`src/rtl/idct_writeback.sv`:
```
// Writes one 8x8 block of S values (from the shared DPRAM) into the SRAM frame buffer.
// Each S value is scaled by 2^-16 and clipped to 0..255; pixel pairs are packed into 16-bit words.
module idct_writeback #(
  parameter logic [6:0]  S_BASE       = 7'd0,
  parameter logic [17:0] Y_BASE       = 18'd0,
  parameter logic [17:0] U_BASE       = 18'd38400,
  parameter logic [17:0] V_BASE       = 18'd57600,
  parameter logic [17:0] Y_ROW_WORDS  = 18'd160,
  parameter logic [17:0] UV_ROW_WORDS = 18'd80
) (
  input  logic        CLOCK_50_I,
  input  logic        Resetn,
  input  logic        WB_start,
  output logic        WB_done,
  output logic        WB_busy,
  input  logic [1:0]  plane,
  input  logic [4:0]  block_row,
  input  logic [5:0]  block_col,
  output logic [6:0]  S_read_address,
  input  logic [31:0] S_read_data,
  output logic [17:0] SRAM_address,
  output logic [15:0] SRAM_write_data,
  output logic        SRAM_we_n
);

  typedef enum logic [1:0] {S_IDLE, S_READ, S_DRAIN, S_DONE} state_t;

  state_t      state_q, state_d;
  logic [5:0]  rd_cnt_q, rd_cnt_d;
  logic [5:0]  cap_k_q, cap_k_d;
  logic        cap_valid_q, cap_valid_d;
  logic [1:0]  plane_q, plane_d;
  logic [4:0]  brow_q, brow_d;
  logic [5:0]  bcol_q, bcol_d;
  logic [7:0]  hi_q, hi_d;
  logic [6:0]  rd_addr_q, rd_addr_d;
  logic [17:0] sram_addr_q, sram_addr_d;
  logic [15:0] wdata_q, wdata_d;
  logic        we_n_q, we_n_d;

  logic [7:0]  pix;
  logic [17:0] plane_base;
  logic [17:0] row_words;
  logic [17:0] row_idx;
  logic [17:0] word_addr;
  logic        s_frac_unused;

  // Fractional bits are discarded by the >>>16 scaling.
  assign s_frac_unused = ^S_read_data[15:0];

  always_comb begin
    if (S_read_data[31])          pix = 8'd0;
    else if (|S_read_data[30:24]) pix = 8'd255;
    else                          pix = S_read_data[23:16];
  end

  always_comb begin
    case (plane_q)
      2'd0:    begin plane_base = Y_BASE; row_words = Y_ROW_WORDS;  end
      2'd1:    begin plane_base = U_BASE; row_words = UV_ROW_WORDS; end
      default: begin plane_base = V_BASE; row_words = UV_ROW_WORDS; end
    endcase
    row_idx   = 18'({brow_q, 3'b000}) + 18'(cap_k_q[5:3]);
    word_addr = plane_base + row_idx * row_words + 18'({bcol_q, 2'b00}) + 18'(cap_k_q[2:1]);
  end

  always_comb begin
    state_d     = state_q;
    rd_cnt_d    = rd_cnt_q;
    cap_k_d     = cap_k_q;
    cap_valid_d = 1'b0;
    plane_d     = plane_q;
    brow_d      = brow_q;
    bcol_d      = bcol_q;
    hi_d        = hi_q;
    rd_addr_d   = rd_addr_q;
    sram_addr_d = sram_addr_q;
    wdata_d     = wdata_q;
    we_n_d      = 1'b1;

    case (state_q)
      S_IDLE: begin
        if (WB_start) begin
          plane_d   = plane;
          brow_d    = block_row;
          bcol_d    = block_col;
          rd_cnt_d  = 6'd0;
          rd_addr_d = S_BASE;
          state_d   = S_READ;
        end
      end
      S_READ: begin
        // Tag the read issued this cycle so its data is processed next cycle.
        cap_valid_d = 1'b1;
        cap_k_d     = rd_cnt_q;
        if (rd_cnt_q == 6'd63) begin
          rd_cnt_d = 6'd0;
          state_d  = S_DRAIN;
        end else begin
          rd_cnt_d  = rd_cnt_q + 6'd1;
          rd_addr_d = S_BASE + {1'b0, rd_cnt_q + 6'd1};
        end
      end
      S_DRAIN: begin
        if (!we_n_q) state_d = S_DONE;
      end
      default: state_d = S_IDLE;
    endcase

    if (cap_valid_q) begin
      if (!cap_k_q[0]) begin
        hi_d = pix;
      end else begin
        we_n_d      = 1'b0;
        wdata_d     = {hi_q, pix};
        sram_addr_d = word_addr;
      end
    end
  end

  always_ff @(posedge CLOCK_50_I or negedge Resetn) begin
    if (!Resetn) begin
      state_q     <= S_IDLE;
      rd_cnt_q    <= 6'd0;
      cap_k_q     <= 6'd0;
      cap_valid_q <= 1'b0;
      plane_q     <= 2'd0;
      brow_q      <= 5'd0;
      bcol_q      <= 6'd0;
      hi_q        <= 8'd0;
      rd_addr_q   <= S_BASE;
      sram_addr_q <= 18'd0;
      wdata_q     <= 16'd0;
      we_n_q      <= 1'b1;
    end else begin
      state_q     <= state_d;
      rd_cnt_q    <= rd_cnt_d;
      cap_k_q     <= cap_k_d;
      cap_valid_q <= cap_valid_d;
      plane_q     <= plane_d;
      brow_q      <= brow_d;
      bcol_q      <= bcol_d;
      hi_q        <= hi_d;
      rd_addr_q   <= rd_addr_d;
      sram_addr_q <= sram_addr_d;
      wdata_q     <= wdata_d;
      we_n_q      <= we_n_d;
    end
  end

  assign WB_done         = (state_q == S_DONE);
  assign WB_busy         = (state_q != S_IDLE);
  assign S_read_address  = rd_addr_q;
  assign SRAM_address    = sram_addr_q;
  assign SRAM_write_data = wdata_q;
  assign SRAM_we_n       = we_n_q;

endmodule

```
`config.mk`:
```
export PLATFORM = asap7
export DESIGN_NAME = idct_writeback
export DESIGN_NICKNAME = d
export VERILOG_FILES = /design/src/rtl/idct_writeback.sv
export SDC_FILE = /design/constraint.sdc
export NUM_CORES = 1
export LEC_CHECK = 0
export CAP_MARGIN = 20
export CORE_UTILIZATION = 62
export CORNER = TC
export DETAILED_ROUTE_END_ITERATION = 8
export DONT_BUFFER_PORTS = 1
export PLACE_DENSITY = 0.88
export SETUP_SLACK_MARGIN = 40.0
export SLEW_MARGIN = 25
export SYNTH_ARGS = -nofsm -noshare
export SYNTH_HDL_FRONTEND = slang
export SYNTH_SLANG_ARGS = --single-unit
```
`constraint.sdc`:
```
# times in ps, capacitances in fF
create_clock -name CLOCK_50_I -period 1300 [get_ports CLOCK_50_I]
set_input_delay 195 -clock CLOCK_50_I [delete_from_list [all_inputs] [get_ports CLOCK_50_I]]
set_output_delay 195 -clock CLOCK_50_I [all_outputs]
set_load 10 [all_outputs]
```
`asap7_excerpts/config.mk`:
```
# From asap7/config.mk (excerpt)
# The design's config.mk overrides what is set with ?=.
export DONT_USE_CELLS          = *x1p*_ASAP7* *xp*_ASAP7*
export DONT_USE_CELLS          += SDF* ICG*
export PLACE_DENSITY ?= 0.60
export MIN_ROUTING_LAYER       ?= M2
export MIN_CLK_ROUTING_LAYER   ?= M4
export MAX_ROUTING_LAYER       ?= M7
```
`asap7_excerpts/tech.lef`:
```
# From asap7/lef/asap7_tech_1x_201209.lef (excerpt)
LAYER M1
  TYPE ROUTING ;
  DIRECTION VERTICAL ;
  PITCH 0.036 ;
  WIDTH 0.018 ;
END M1
LAYER M2
  TYPE ROUTING ;
  DIRECTION HORIZONTAL ;
  WIDTH 0.018 ;
  PITCH 0.045 0.036 ;
END M2
LAYER M3
  TYPE ROUTING ;
  DIRECTION VERTICAL ;
  PITCH 0.036 ;
  WIDTH 0.018 ;
END M3
LAYER M4
  TYPE ROUTING ;
  DIRECTION HORIZONTAL ;
  PITCH 0.048 ;
  WIDTH 0.024 ;
END M4
LAYER M5
  TYPE ROUTING ;
  DIRECTION VERTICAL ;
  PITCH 0.048 ;
  WIDTH 0.024 ;
END M5
LAYER M6
  TYPE ROUTING ;
  DIRECTION HORIZONTAL ;
  PITCH 0.064 ;
  WIDTH 0.032 ;
END M6
LAYER M7
  TYPE ROUTING ;
  DIRECTION VERTICAL ;
  PITCH 0.064 ;
  WIDTH 0.032 ;
  TYPE ROUTING ;
  DIRECTION VERTICAL ;
END M7
# From asap7/lef/asap7sc7p5t_28_R_1x_220121a.lef (excerpt)
SITE asap7sc7p5t
  CLASS CORE ;
  SIZE 0.054 BY 0.270 ;
END asap7sc7p5t
```
`asap7_excerpts/setRC.tcl`:
```
# From asap7/setRC.tcl (excerpt)
# Resistance in kohm and capacitance in fF, per um of wire. Final timing uses extracted values instead.
set_layer_rc -layer M2 -resistance 4.62311E-02 -capacitance 1.84542E-01
set_layer_rc -layer M3 -resistance 3.63251E-02 -capacitance 1.53955E-01
set_layer_rc -layer M4 -resistance 2.03083E-02 -capacitance 1.89434E-01
set_layer_rc -layer M5 -resistance 1.93005E-02 -capacitance 1.71593E-01
set_layer_rc -layer M6 -resistance 1.18619E-02 -capacitance 1.76146E-01
set_layer_rc -layer M7 -resistance 1.25311E-02 -capacitance 1.47030E-01
set_wire_rc -signal -resistance 3.23151E-02 -capacitance 1.73323E-01
set_wire_rc -clock -resistance 5.13971E-02 -capacitance 1.44549E-01
```
`asap7_excerpts/cells.lib`:
```
/* An excerpt, not the whole library; the values are those that the flow read. It holds, for a
   selection of cell families, the type with the most total area after synthesis of the first run.
   Some cells of the worst setup path after synthesis of the first run are included. Some of that
   path's arcs have their delay table, with only the index points near the path's slews and loads.
   Of an arc's conditions, only those that set its delay on the path are kept. The other tables are
   samples, cut to their first index points. All files have the units and conditions of the first.
   Other cells, attributes and tables are omitted. */
/* asap7/lib/NLDM/asap7sc7p5t_AO_RVT_TT_nldm_211120.lib.gz */
library (asap7sc7p5t_AO_RVT_TT_nldm_211120) {
  delay_model : table_lookup;
  capacitive_load_unit (1,ff);
  leakage_power_unit : "1pW";
  time_unit : "1ps";
  voltage_unit : "1V";
  input_threshold_pct_fall : 50;
  input_threshold_pct_rise : 50;
  nom_temperature : 25;
  nom_voltage : 0.7;
  output_threshold_pct_fall : 50;
  output_threshold_pct_rise : 50;
  slew_lower_threshold_pct_fall : 10;
  slew_lower_threshold_pct_rise : 10;
  slew_upper_threshold_pct_fall : 90;
  slew_upper_threshold_pct_rise : 90;
  operating_conditions (PVT_0P7V_25C) {
    process : 1;
    temperature : 25;
    voltage : 0.7;
  }
  lu_table_template (delay_template_7x7_x1) {
    variable_1 : input_net_transition;
    variable_2 : total_output_net_capacitance;
  }
  cell (AO21x1_ASAP7_75t_R) {
    area : 0.08748;
    leakage_power () {
      value : 121.333;
    }
    pin (Y) {
      direction : output;
      function : "(A1 * A2) + (B)";
      timing () {
        related_pin : "A1";
        timing_sense : positive_unate;
        timing_type : combinational;
        cell_fall (delay_template_7x7_x1) {
          index_1 ("5, 10, 20");
          index_2 ("0.72, 1.44");
          values ( \
            "19.7031, 22.7409", \
            "21.1685, 24.2102", \
            "24.4273, 27.4572" \
          );
        }
      }
    }
    pin (A1) {
      direction : input;
      capacitance : 0.556025;
      rise_capacitance : 0.556025;
      fall_capacitance : 0.547479;
    }
    pin (A2) {
      direction : input;
      capacitance : 0.57002;
      rise_capacitance : 0.57002;
      fall_capacitance : 0.56961;
    }
    pin (B) {
      direction : input;
      capacitance : 0.570737;
      rise_capacitance : 0.56451;
      fall_capacitance : 0.570737;
    }
  }
}
/* asap7/lib/NLDM/asap7sc7p5t_INVBUF_RVT_TT_nldm_220122.lib.gz */
library (asap7sc7p5t_INVBUF_RVT_TT_nldm_211120) {
  lu_table_template (delay_template_7x7_x1) {
    variable_1 : input_net_transition;
    variable_2 : total_output_net_capacitance;
  }
  cell (BUFx6f_ASAP7_75t_R) {
    area : 0.1458;
    pin (Y) {
      direction : output;
      function : "A";
      timing () {
        related_pin : "A";
        timing_sense : positive_unate;
        timing_type : combinational;
        cell_fall (delay_template_7x7_x1) {
          index_1 ("5, 10, 20, 40");
          index_2 ("2.88, 5.76");
          values ( \
            "15.8558, 18.1043", \
            "17.6858, 19.9362", \
            "21.2604, 23.4789", \
            "27.2737, 29.6023" \
          );
        }
      }
    }
    pin (A) {
      direction : input;
      capacitance : 1.20287;
      rise_capacitance : 1.20169;
      fall_capacitance : 1.20287;
    }
  }
}
/* asap7/lib/NLDM/asap7sc7p5t_OA_RVT_TT_nldm_211120.lib.gz */
library (asap7sc7p5t_OA_RVT_TT_nldm_211120) {
  lu_table_template (delay_template_7x7_x1) {
    variable_1 : input_net_transition;
    variable_2 : total_output_net_capacitance;
  }
  cell (OA211x2_ASAP7_75t_R) {
    area : 0.11664;
    pin (Y) {
      direction : output;
      function : "(A1 * B * C) + (A2 * B * C)";
      timing () {
        related_pin : "B";
        timing_sense : positive_unate;
        timing_type : combinational;
        when : "(A1 * A2 * C)";
        cell_fall (delay_template_7x7_x1) {
          index_1 ("20, 40");
          index_2 ("1.44, 2.88");
          values ( \
            "40.1358, 44.159", \
            "47.7278, 51.6978" \
          );
        }
      }
    }
    pin (A1) {
      direction : input;
      capacitance : 0.488092;
      rise_capacitance : 0.483123;
      fall_capacitance : 0.488092;
    }
    pin (A2) {
      direction : input;
      capacitance : 0.516908;
      rise_capacitance : 0.516651;
      fall_capacitance : 0.516908;
    }
    pin (B) {
      direction : input;
      capacitance : 0.393812;
      rise_capacitance : 0.393812;
      fall_capacitance : 0.387549;
    }
    pin (C) {
      direction : input;
      capacitance : 0.404454;
      rise_capacitance : 0.404454;
      fall_capacitance : 0.395856;
    }
  }
  cell (OA21x2_ASAP7_75t_R) {
    area : 0.10206;
    leakage_power () {
      value : 177.822;
    }
    pin (Y) {
      direction : output;
      function : "(A1 * B) + (A2 * B)";
    }
    pin (A1) {
      direction : input;
      capacitance : 0.554684;
      rise_capacitance : 0.547145;
      fall_capacitance : 0.554684;
    }
    pin (A2) {
      direction : input;
      capacitance : 0.584891;
      rise_capacitance : 0.583924;
      fall_capacitance : 0.584891;
    }
    pin (B) {
      direction : input;
      capacitance : 0.572654;
      rise_capacitance : 0.572654;
      fall_capacitance : 0.565111;
    }
  }
}
/* asap7/lib/NLDM/asap7sc7p5t_SEQ_RVT_TT_nldm_220123.lib */
library (asap7sc7p5t_SEQ_RVT_TT_nldm_220123) {
  lu_table_template (delay_template_7x7) {
    variable_1 : input_net_transition;
    variable_2 : total_output_net_capacitance;
  }
  power_lut_template (passive_power_template_7x1) {
    variable_1 : input_transition_time;
  }
  cell (DFFASRHQNx1_ASAP7_75t_R) {
    area : 0.37908;
    leakage_power () {
      value : 288.555;
    }
    pin (QN) {
      direction : output;
      function : "IQN";
      timing () {
        related_pin : "CLK";
        timing_sense : non_unate;
        timing_type : rising_edge;
        cell_fall (delay_template_7x7) {
          index_1 ("5, 10, 20");
          index_2 ("2.88, 5.76");
          values ( \
            "67.2161, 80.6453", \
            "68.9454, 82.3745", \
            "72.3062, 85.7377" \
          );
        }
      }
    }
    pin (CLK) {
      direction : input;
      capacitance : 0.462899;
      rise_capacitance : 0.462899;
      fall_capacitance : 0.461096;
      internal_power () {
        when : "(!D * !RESETN * !SETN * !QN)";
        rise_power (passive_power_template_7x1) {
          index_1 ("5, 10, 20");
          values ( \
            "0.267014, 0.264108, 0.259228" \
          );
        }
      }
    }
    pin (D) {
      direction : input;
      capacitance : 0.561679;
      rise_capacitance : 0.561679;
      fall_capacitance : 0.558755;
    }
    pin (RESETN) {
      direction : input;
      capacitance : 0.73979;
      rise_capacitance : 0.73979;
      fall_capacitance : 0.737324;
    }
    pin (SETN) {
      direction : input;
      capacitance : 1.07945;
      rise_capacitance : 1.07724;
      fall_capacitance : 1.07945;
    }
    ff (IQN,IQNN) {
      clear : "!SETN";
      clocked_on : "CLK";
      next_state : "!D";
      preset : "!RESETN";
    }
  }
}
/* asap7/lib/NLDM/asap7sc7p5t_SIMPLE_RVT_TT_nldm_211120.lib.gz */
library (asap7sc7p5t_SIMPLE_RVT_TT_nldm_211120) {
  lu_table_template (delay_template_7x7_x1) {
    variable_1 : input_net_transition;
    variable_2 : total_output_net_capacitance;
  }
  cell (NAND2x1_ASAP7_75t_R) {
    area : 0.08748;
    pin (Y) {
      direction : output;
      function : "(!A) + (!B)";
      timing () {
        related_pin : "B";
        timing_sense : negative_unate;
        timing_type : combinational;
        cell_fall (delay_template_7x7_x1) {
          index_1 ("10, 20, 40");
          index_2 ("0.72, 1.44, 2.88");
          values ( \
            "8.14373, 10.2745, 14.4145", \
            "10.2158, 13.1088, 17.7457", \
            "12.9037, 16.8992, 23.1671" \
          );
        }
      }
    }
    pin (A) {
      direction : input;
      capacitance : 0.990183;
      rise_capacitance : 0.990183;
      fall_capacitance : 0.953971;
    }
    pin (B) {
      direction : input;
      capacitance : 0.990331;
      rise_capacitance : 0.988843;
      fall_capacitance : 0.990331;
    }
  }
}
```
Use of the excerpt's cells after synthesis of the first run:

Cells by type
* DFFASRHQNx1: number 76, total area 28.810 um2
* AO21x1: number 53, total area 4.636 um2
* OA21x2: number 37, total area 3.776 um2
* NAND2x1: number 37, total area 3.237 um2
* OA211x2: number 4, total area 0.467 um2
* BUFx6f: number 3, total area 0.437 um2
* other types (38): number 310, total area 30.735 um2
* all cells: number 520, total area 72.098 um2

Worst setup path after synthesis of the first run, arc by arc:

OpenSTA, ideal clock, no wires.

* path type: register to register
* launch clock arrival: 0.0 ps

Arc by arc
* DFFASRHQNx1: timing arc CLK to QN, edge in and out rise to fall, input transition 0.0 ps, fanout 5, output load 4.99 fF, arc delay 75.3 ps
* NAND2x1: timing arc A to Y, edge in and out fall to rise, input transition 51.6 ps, fanout 8, output load 5.05 fF, arc delay 44.9 ps
* BUFx2: timing arc A to Y, edge in and out rise to rise, input transition 57.6 ps, fanout 10, output load 6.73 fF, arc delay 42.4 ps
* NAND2x1: timing arc B to Y, edge in and out rise to fall, input transition 34.0 ps, fanout 1, output load 0.57 fF, arc delay 11.3 ps
* OA21x2: timing arc B to Y, edge in and out fall to fall, input transition 12.9 ps, fanout 1, output load 1.49 fF, arc delay 19.9 ps
* FAx1: timing arc CI to CON, edge in and out fall to rise, input transition 11.8 ps, fanout 5, output load 5.00 fF, arc delay 54.6 ps
* FAx1: timing arc CON to SN, edge in and out rise to fall, input transition 104.4 ps, fanout 1, output load 1.49 fF, arc delay 33.9 ps
* FAx1: timing arc CI to CON, edge in and out fall to rise, input transition 41.9 ps, fanout 7, output load 4.79 fF, arc delay 62.7 ps
* INVx1: timing arc A to Y, edge in and out rise to fall, input transition 103.3 ps, fanout 4, output load 2.29 fF, arc delay 32.1 ps
* OA211x2: timing arc B to Y, edge in and out fall to fall, input transition 37.1 ps, fanout 1, output load 0.55 fF, arc delay 44.1 ps
* OR4x1: timing arc C to Y, edge in and out fall to fall, input transition 12.6 ps, fanout 2, output load 1.08 fF, arc delay 39.6 ps
* AO221x1: timing arc C to Y, edge in and out fall to fall, input transition 16.6 ps, fanout 2, output load 1.43 fF, arc delay 35.7 ps
* AO221x1: timing arc A1 to Y, edge in and out fall to fall, input transition 17.0 ps, fanout 1, output load 1.20 fF, arc delay 33.9 ps
* BUFx6f: timing arc A to Y, edge in and out fall to fall, input transition 15.5 ps, fanout 6, output load 4.67 fF, arc delay 21.0 ps
* AO21x1: timing arc A1 to Y, edge in and out fall to fall, input transition 10.1 ps, fanout 2, output load 1.29 fF, arc delay 23.6 ps
* AO221x2: timing arc A1 to Y, edge in and out fall to fall, input transition 14.1 ps, fanout 1, output load 0.56 fF, arc delay 34.9 ps

* data arrival time: 610.0 ps
* data required time: 1291.4 ps
* slack: 681.4 ps

==> results of run 1 <==
## stage by stage
| step | cell area (um^2) | utilization | setup WS, ps | cells | hold WS [ps] |
|---|---|---|---|---|---|
| 3_5_place_dp | 75.5 | 0.667 | 561 | 647 | 59.0 |
| 6_report | 77.3 | 0.683 | 549 | 663 | 58.0 |
| 3_3_place_gp | 75.5 | 0.667 | 573 | 647 | 56.7 |
| 4_1_cts | 77.3 | 0.683 | 555 | 663 | 57.9 |
| 2_1_floorplan | 75.4 | - | 681 | 596 | 54.8 |
| 5_1_grt | 77.3 | 0.683 | 523 | 663 | 59.0 |
## sequential cells by signal, summed over array words and instances (netlist names)
name             cells
S_read_address       6
SRAM_write_data     16
plane_q              2
brow_q               5
SRAM_address        17
state_q              2
cap_k_q              6
cap_valid_q          1
hi_q                 8
SRAM_we_n            1
rd_cnt_q             6
bcol_q               6
## area by class of cell
| type | instances | area, um^2 |
|---|---|---|
| Tap cell | 78 | 2.27 |
| Sequential cell | 76 | 28.8 |
| Fill cell | 589 | 35.8 |
| Tie cell | 78 | 3.41 |
| Clock inverter | 6 | 0.758 |
| Clock buffer | 10 | 1.12 |
| Timing Repair Buffer | 1 | 0.0875 |
| Inverter | 69 | 3.08 |
| Multi-Input combinational cell | 345 | 37.8 |
## routing by layer
| metal | vias to the layer above | wire length [um] | track usage |
|---|---|---|---|
| M7 | - | 0 | 0 |
| M6 | 0 | 0 | 0 |
| M5 | 0 | 29 | 0.0216 |
| M4 | 36 | 137 | 0.0357 |
| M3 | 270 | 591 | 0.182 |
| M2 | 2556 | 447 | 0.214 |
| M1 | 1745 | - | - |
## layout by cell type (no fill, tap or decap), types with 4 or more instances in the layout
master,count
AND2x2,32
NOR2x1,33
AO211x2,4
OA21x2,37
AOI21x1,12
TIEHIx1,76
NAND2x1,37
XOR2x2,11
AO32x1,7
FAx1,10
AO21x1,53
OA211x2,4
OR3x1,13
AND3x1,19
DFFASRHQNx1,76
INVx1,67
AOI211x1,6
AO221x1,5
OR2x2,7
OAI21x1,9
OR4x1,5
XNOR2x2,13
BUFx4,9
NAND3x1,4
## worst max-delay path, delay by kind of cell (launching register included)
family | cells | cell delay [ps]
DFF | 1 | 129
buffers and inverters | 2 | 51
AOI/OAI and AO/OA | 5 | 207
adders and majority gates | 2 | 166
and+or+nand+nor | 3 | 187
## cells by family (layout without fill, tap and decap cells)
kind of cell / after synthesis / count (layout) / synth area share
flops: 76 / 76 / 0.400
xor+xnor: 26 / 26 / 0.0582
simple gates: 160 / 160 / 0.205
other cells: 2 / 78 / 0.00121
fa+ha+maj: 12 / 12 / 0.0320
buf+inv: 97 / 86 / 0.0750
compound gates: 147 / 147 / 0.229
## final timing paths
check                                       startpoint                         endpoint  slack (ps)  cells past startpoint
hold / removal             SRAM_address[4]$_DFFE_PN0P_      SRAM_address[4]$_DFFE_PN0P_          58                      1
max in group asynchronous                       Resetn              SRAM_we_n$_DFF_PN1_        1137                      0
setup / recovery                plane_q[1]$_DFFE_PN0P_     SRAM_address[15]$_DFFE_PN0P_         549                     12
hold reg to reg            SRAM_address[4]$_DFFE_PN0P_      SRAM_address[4]$_DFFE_PN0P_          58                      1
min in group asynchronous                       Resetn  SRAM_write_data[13]$_DFFE_PN0P_         102                      0
setup reg to reg                plane_q[1]$_DFFE_PN0P_     SRAM_address[15]$_DFFE_PN0P_         549                     12
==> results.md, run 1 <==
- Max-cap viol count: 0
- Critical path's slowest cell: DFFASRHQNx1
- Tcrit/Tclk final: 0.578
- Die height: 12.8 um
- Drt via density: 6.95
- Postcts setup bufs: 0
- Core ar.: 113 um^2
- RSZ-0062 raised after global routing: no
- I/O Buffers: 0
- Wire per inst: 1.82 um
- Total CTS buffers: 9
- Crit path time final: 751 ps
- GPL Wtd Cong: 0.559
- CP Data Arrival Time: 809 ps
- GRT Overall Usage: 0.0920
- Crit path capture type: flop
- Clock Latency Late Sink: 64 ps
- Floorplan row count: 39
- Vias in the first global route: 4240
- DP Wirelength: 915 um
- Largest net degree at the start of global routing: 77
- Critical-path maximum fanout: 23
- Commonest cells in the netlist: DFFASRHQNx1 (76), INVx1 (67), AO21x1 (53), NAND2x1 (37), OA21x2 (37)
- Path type of the worst min-delay path: reg -> reg
- Post-route DRC: 0
- H-tree levels: 3
- Yosys reg bits: 76
- Global-route wire length before repair: 1.99 mm
- Clock transition at the registers of the reported paths: 25 ps
- Type of the worst setup path: reg -> reg
- # IOs: 92
- Grt ovf: 0
- Skew final: 4.74 ps
- Max transition margin: 0.441
- Required @ worst endpoint: 1359 ps
- Synth Flop Type: DFFASRHQNx1
- CTS tree: built
- Setup TNS: 0 ps
- Router iterations before antenna repair: 4
- Synth unique cells: 44
- Post_cts resized: 0
- Die ar.: 163 um^2
- Die X-Extent: 12.8 um
- Top cell type's share of synthesized area: 0.400
- CP Cell Sequence: NAND2x1, OR3x1, INVx1, FAx1, FAx1, INVx1, OA211x2, OR4x1, AO221x1, AO221x1, AO21x1, AO221x2
- Register area share after synthesis: 0.400
- Area Overhead vs Synth: 7.26%
- CTS max path bufs: 2
- Ant diodes: 0
- Final hold vios: 0
- Share of cells above drive strength 1: 0.236
- Synthesized cell area: 72.1 um^2
- Fmax achieved: 1.33 GHz
- Synthesis warning total: 1
- Most common cell in the synthesized netlist: DFFASRHQNx1
- Hold_buf cts: 0
- Layout Nets: 638
- Final slew viol count: 0
- Sink Count: 76
- Cell count after synthesis: 520
- Synth area leader: DFFASRHQNx1
- Status: finished clean
- CP startpoint kind: flop
- Post-synth ARST share: 1.00
- Worst-Margin Slew: 179 ps
- Avg Synthesized Cell Area: 0.139 um^2
- Setup Viol. Count Final: 0
- Max incr delay on CP: 129 ps
- Starting Density: 0.637
- Synth area leaders: DFFASRHQNx1 (40%), AO21x1 (6.4%), OA21x2 (5.2%)
- Clock Tree Root: BUFx4
- DR vias: 4607
- Antenna Violating Nets Remaining: 0
- Drt initial violations: 121
- Routed wire length: 1.21 mm
Power of run 1 is left out: the tool's default activity adds up to more than one toggle a clock period on the data nets, which glitch-free logic cannot reach.
==> run 2: changes to the inputs <==
- clock period: 1300 -> 720 ps (I/O delays scaled with it)
==> run 2 against run 1 <==
Net effect: design area decreased by 0.19%; setup slack got worse by 480 ps; die area unchanged; sequential cell count unchanged; critical endpoint unchanged.
==> results.md, run 2 (same netlist as run 1, synthesis figures left out) <==
- Status: finished clean
- Worst-Margin Slew: 180 ps (+1.21 ps)
- Setup TNS: 0 ps (unchanged)
- Die X-Extent: 12.8 um (unchanged)
- Crit path capture type: flop
- Ant diodes: 0 (unchanged)
- DR vias: 4711 (+2.3%)
- Clock Tree Root: BUFx4
- Antenna Violating Nets Remaining: 0 (unchanged)
- Reg2Reg Depth: 12 (unchanged)
- CTS max path bufs: 2 (unchanged)
- Util after Layout: 0.682 (-0.00129)
- Critical-path maximum fanout: 22 (-4.3%)
- Wire per inst: 1.83 um (+0.59%)
- Share of cells above drive strength 1: 0.237 (+0.00130)
- Routed wire length: 1.22 mm (+0.75%)
- Clock transition at the registers of the reported paths: 25 ps (about the same)
- Final slew viol count: 0 (unchanged)
- Vias in the first global route: 4252 (+0.28%)
- GPL Wtd Cong: 0.544 (-2.5%)
- I/O Buffers: 0 (unchanged)
- Drt initial violations: 91 (-25%)
- Detailed-routed wire length on M3: 599 um (+1.4%)
- Die height: 12.8 um (unchanged)
- Post-DP Area: 75.6 um^2 (+0.23%)
- CP startpoint kind: flop
- Total CTS buffers: 9 (unchanged)
- Max FFs per register: 17 (unchanged)
- Post_cts resized: 0 (unchanged)
- Starting Density: 0.637 (unchanged)
- Setup Viol. Count Final: 0 (unchanged)
- Global-route wire length before repair: 2.01 mm (+1.1%)
- Largest net degree at the start of global routing: 77 (unchanged)
- Clock Latency Late Sink: 64 ps (about the same)
- Worst reg2reg setup slack: 72 ps (-477 ps)
- # IOs: 92 (unchanged)
- Required @ worst endpoint: 777 ps (-581 ps)
- Worst r2r dst: SRAM_address[15]$_DFFE_PN0P_
- Skew final: 4.44 ps (-0.301 ps)
- Hold_buf cts: 0 (unchanged)
- Post-route DRC: 0 (unchanged)
- Final instance area: 77.2 um^2 (-0.19%)
- Max-cap viol count: 0 (unchanged)
- Router iterations before antenna repair: 3 (-1)
- Layout Nets: 640 (+0.31%)
- Floorplan row count: 39 (unchanged)
- CTS tree: built
- CP Data Arrival Time: 705 ps (-104 ps)
- Final hold vios: 0 (unchanged)
- Tcrit/Tclk final: 0.900 (+0.322)
- Path type of the worst min-delay path: in -> async
- RSZ-0062 raised after global routing: no
- DRT M2 WL: 442 um (-1.1%)
- Fmax achieved: 1.54 GHz (+16%)
- Sink Count: 76 (unchanged)
- GRT Overall Usage: 0.0924 (+0.000364)
- # fillers: 579 (-1.7%)
- Postcts setup bufs: 0 (unchanged)
- Die ar.: 163 um^2 (unchanged)
- Core ar.: 113 um^2 (unchanged)
- DP Wirelength: 910 um (-0.52%)
- M4 wire len: 140 um (+2.2%)
- Most frequent cells in the layout: DFFASRHQNx1 (76), TIEHIx1 (76), INVx1 (67), AO21x1 (53)
- Drt via density: 7.09 (+2.1%)
- Grt ovf: 0 (unchanged)
- Type of the worst setup path: reg -> reg
- H-tree levels: 3 (unchanged)
- Crit path time final: 648 ps (-103 ps)
- R2r startpoint: plane_q[1]$_DFFE_PN0P_
- Area Overhead vs Synth: 7.06%
- Max transition margin: 0.438 (-0.00378)
[run 2: final cells by class]
class                      count  area [um^2]  share of cell area
tap                           78         2.27              0.0295
clock inverter                 5        0.437             0.00567
multi-input combinational    345         37.8               0.490
tie                           78         3.41              0.0442
clock buffer                  10         1.12              0.0145
timing repair buffer           3        0.262             0.00340
inverter                      69         3.08              0.0399
sequential                    76         28.8               0.373
[run 2: worst max path at each step]
stage	slack (ps)	end	startpoint
after floorplan	101	SRAM_address[15]$_DFFE_PN0P_	plane_q[1]$_DFFE_PN0P_
after global placement	98	SRAM_address[15]$_DFFE_PN0P_	plane_q[1]$_DFFE_PN0P_
after detailed placement	83	SRAM_address[15]$_DFFE_PN0P_	plane_q[1]$_DFFE_PN0P_
after CTS	79	SRAM_address[15]$_DFFE_PN0P_	plane_q[1]$_DFFE_PN0P_
after global routing	50	SRAM_address[15]$_DFFE_PN0P_	plane_q[1]$_DFFE_PN0P_
final	72	SRAM_address[15]$_DFFE_PN0P_	plane_q[1]$_DFFE_PN0P_
[run 2: through the flow]
| step | hold WS (ps) | setup WS, ps | instances |
|---|---|---|---|
| 6_report | 16.8 | 72.3 | 664 |
| 5_1_grt | 11.4 | 50.3 | 664 |
| 4_1_cts | 15.3 | 78.8 | 664 |
| 3_5_place_dp | 57.1 | 83.5 | 649 |
| 3_3_place_gp | 56.7 | 98.0 | 649 |
| 2_1_floorplan | 54.8 | 101 | 596 |
[run 2: metal layers]
metal,share of wire,track usage,vias to the layer above
M7,0,0,-
M3,0.49,0.185,298
M4,0.12,0.0279,37
M6,0,0,0
M5,0.027,0.0281,0
M1,-,-,1749
M2,0.36,0.214,2627
[run 2: worst max-delay path, stage by stage, from the launching register on]
cell and delay, ps:
DFFASRHQNx1 65, BUFx3 42, AND2x2 43, NOR2x1 22, FAx1 102, FAx1 72, INVx1 39, OA211x2 48
OR4x1 41, AO221x1 37, AO221x1 50, AO21x1 35, AO221x2 36
Power of run 2 is left out for the same reason.
==> run 3: changes to the inputs <==
- PLACE_DENSITY: 0.88 -> 0.8
- REMOVE_ABC_BUFFERS: default -> 1
==> run 3 against run 2 <==
Net effect: register-to-register slack improved by 5 ps; utilization rose by 0.18 points; count of clock-buffer cells in the layout rose by 3; die area did not move; clock skew fell by 0.23 ps; design area rose by 0.26%; sequential cell count did not move; setup slack improved by 4.7 ps.
==> results.md, run 3 (same netlist as run 1, synthesis figures left out) <==
- Crit path depth: 12 (unchanged)
- Critical-path maximum fanout: 22 (unchanged)
- Drt initial violations: 85 (-6.6%)
- Vias in the first global route: 4204 (-1.1%)
- Reg2Reg Depth: 12 (unchanged)
- Die X-Extent: 12.8 um (unchanged)
- Layout Nets: 640 (unchanged)
- CTS tree: built
- CTS max path bufs: 2 (unchanged)
- Critical path launch point: plane_q[1]$_DFFE_PN0P_
- DR vias: 4651 (-1.3%)
- Delay-heaviest family, CP: compound AO/OA/AOI/OAI gates
- Max incr delay on CP: 104 ps (+2 ps)
- CP startpoint kind: flop
- R2r startpoint: plane_q[1]$_DFFE_PN0P_
- Post-route DRC: 0 (unchanged)
- Max transition margin: 0.435 (-0.00231)
- Clock Tree Root: BUFx4
- DP Wirelength: 903 um (-0.82%)
- Hold_buf cts: 0 (unchanged)
- CP Data Arrival Time: 700 ps (-5 ps)
- RSZ-0062 raised after global routing: no
- Die height: 12.8 um (unchanged)
- # IOs: 92 (unchanged)
- Ant diodes: 0 (unchanged)
- CP Cell Sequence: BUFx3, AND2x2, NOR2x1, FAx1, FAx1, INVx1, OA211x2, OR4x1, AO221x1, AO221x1, AO21x1, AO221x2
- Setup TNS: 0 ps (unchanged)
- Clock Latency Late Sink: 63 ps (about the same)
- Final hold vios: 0 (unchanged)
- Area of the multi-input gates: 37.8 um^2 (unchanged)
- Skew final: 4.21 ps (-0.231 ps)
- Wire per inst: 1.78 um (-2.6%)
- Die ar.: 163 um^2 (unchanged)
- Path type of the worst min-delay path: in -> async
- Routed wire length: 1.18 mm (-2.6%)
- Global-route wire length before repair: 1.97 mm (-1.9%)
- Cells after DPL: 649 (unchanged)
- M4 wire len: 136 um (-2.9%)
- Detailed-routed wire length on M3: 587 um (-2.0%)
- Final instance area: 77.4 um^2 (+0.26%)
- Post-DP Area: 75.6 um^2 (unchanged)
- # fillers: 612 (+5.7%)
- Post_cts resized: 0 (unchanged)
- Grt ovf: 0 (unchanged)
- Sink Count: 76 (unchanged)
- Antenna Violating Nets Remaining: 0 (unchanged)
- Required @ worst endpoint: 777 ps (about the same)
- Final slew viol count: 0 (unchanged)
- Max FFs per register: 17 (unchanged)
- Critical path's slowest cell: FAx1
- H-tree levels: 3 (unchanged)
- Post-Layout Cell Count: 664 (unchanged)
- Drt via density: 7.00 (-1.3%)
- Register area: 28.8 um^2 (unchanged)
- Tcrit/Tclk final: 0.893 (-0.00656)
- Core ar.: 113 um^2 (unchanged)
- Worst reg2reg setup slack: 77 ps (+5 ps)
- Most frequent cells in the layout: DFFASRHQNx1 (76), TIEHIx1 (76), INVx1 (67), AO21x1 (53)
- Floorplan row count: 39 (unchanged)
- Max-cap viol count: 0 (unchanged)
- Area Overhead vs Synth: 7.34%
- Router iterations before antenna repair: 4 (+1)
- Share of cells above drive strength 1: 0.237 (unchanged)
- I/O Buffers: 0 (unchanged)
- Clock transition at the registers of the reported paths: 24 ps (about the same)
- Status: finished clean
- GRT Overall Usage: 0.0905 (-0.00186)
- Crit path capture type: flop
- Type of the worst setup path: reg -> reg
- Final worst slack: 77.0 ps (+4.72 ps)
- Largest net degree at the start of global routing: 77 (unchanged)
- Setup Viol. Count Final: 0 (unchanged)
- Postcts setup bufs: 0 (unchanged)
- Crit path time final: 643 ps (-4.72 ps)
- Dpl ws: 85.4 ps (+1.94 ps)
- Worst-Margin Slew: 181 ps (+0.738 ps)
- Crit path buffers/inverters: 2 (unchanged)
- Starting Density: 0.637 (unchanged)
- GPL Wtd Cong: 0.527 (-3.2%)
- DRT M2 WL: 425 um (-3.8%)
- Fmax achieved: 1.56 GHz (+0.73%)
- Total CTS buffers: 9 (unchanged)
run 3: routing by layer:
metal	vias to the layer above	global-route usage	share of wire
M7	-	0	0
M6	0	0	0
M5	0	0.0276	0.029
M4	32	0.0294	0.11
M3	276	0.180	0.50
M2	2595	0.209	0.36
M1	1748	-	-
run 3: stage by stage:
step / hold WS (ps) / utilization
2_1_floorplan: 54.8 / -
3_3_place_gp: 56.7 / 0.668
3_5_place_dp: 57.4 / 0.668
4_1_cts: 16.5 / 0.684
5_1_grt: 13.2 / 0.684
6_report: 17.9 / 0.684
run 3: final cells by class:
class	instances	area share
multi-input combinational	345	0.488
sequential	76	0.372
tie	78	0.0441
inverter	69	0.0398
tap	78	0.0294
clock buffer	13	0.0203
timing repair buffer	3	0.00339
clock inverter	2	0.00245
run 3: path summary, 6_finish.rpt:
kind | to
worst max-delay path | SRAM_address[15]$_DFFE_PN0P_
worst min-delay path | SRAM_write_data[4]$_DFFE_PN0P_
worst max register to register | SRAM_address[15]$_DFFE_PN0P_
worst min register to register | SRAM_address[4]$_DFFE_PN0P_
max in group asynchronous | SRAM_we_n$_DFF_PN1_
min in group CLOCK_50_I | brow_q[1]$_DFFE_PN0P_
run 3: worst reg2reg max path, stage by stage, from the launching register on:
cell	delay [ps]
DFFASRHQNx1	64
BUFx3	42
AND2x2	44
NOR2x1	23
FAx1	104
FAx1	72
INVx1	40
OA211x2	48
OR4x1	42
AO221x1	38
AO221x1	50
AO21x1	35
AO221x2	36
Power of run 3 is left out for the same reason.
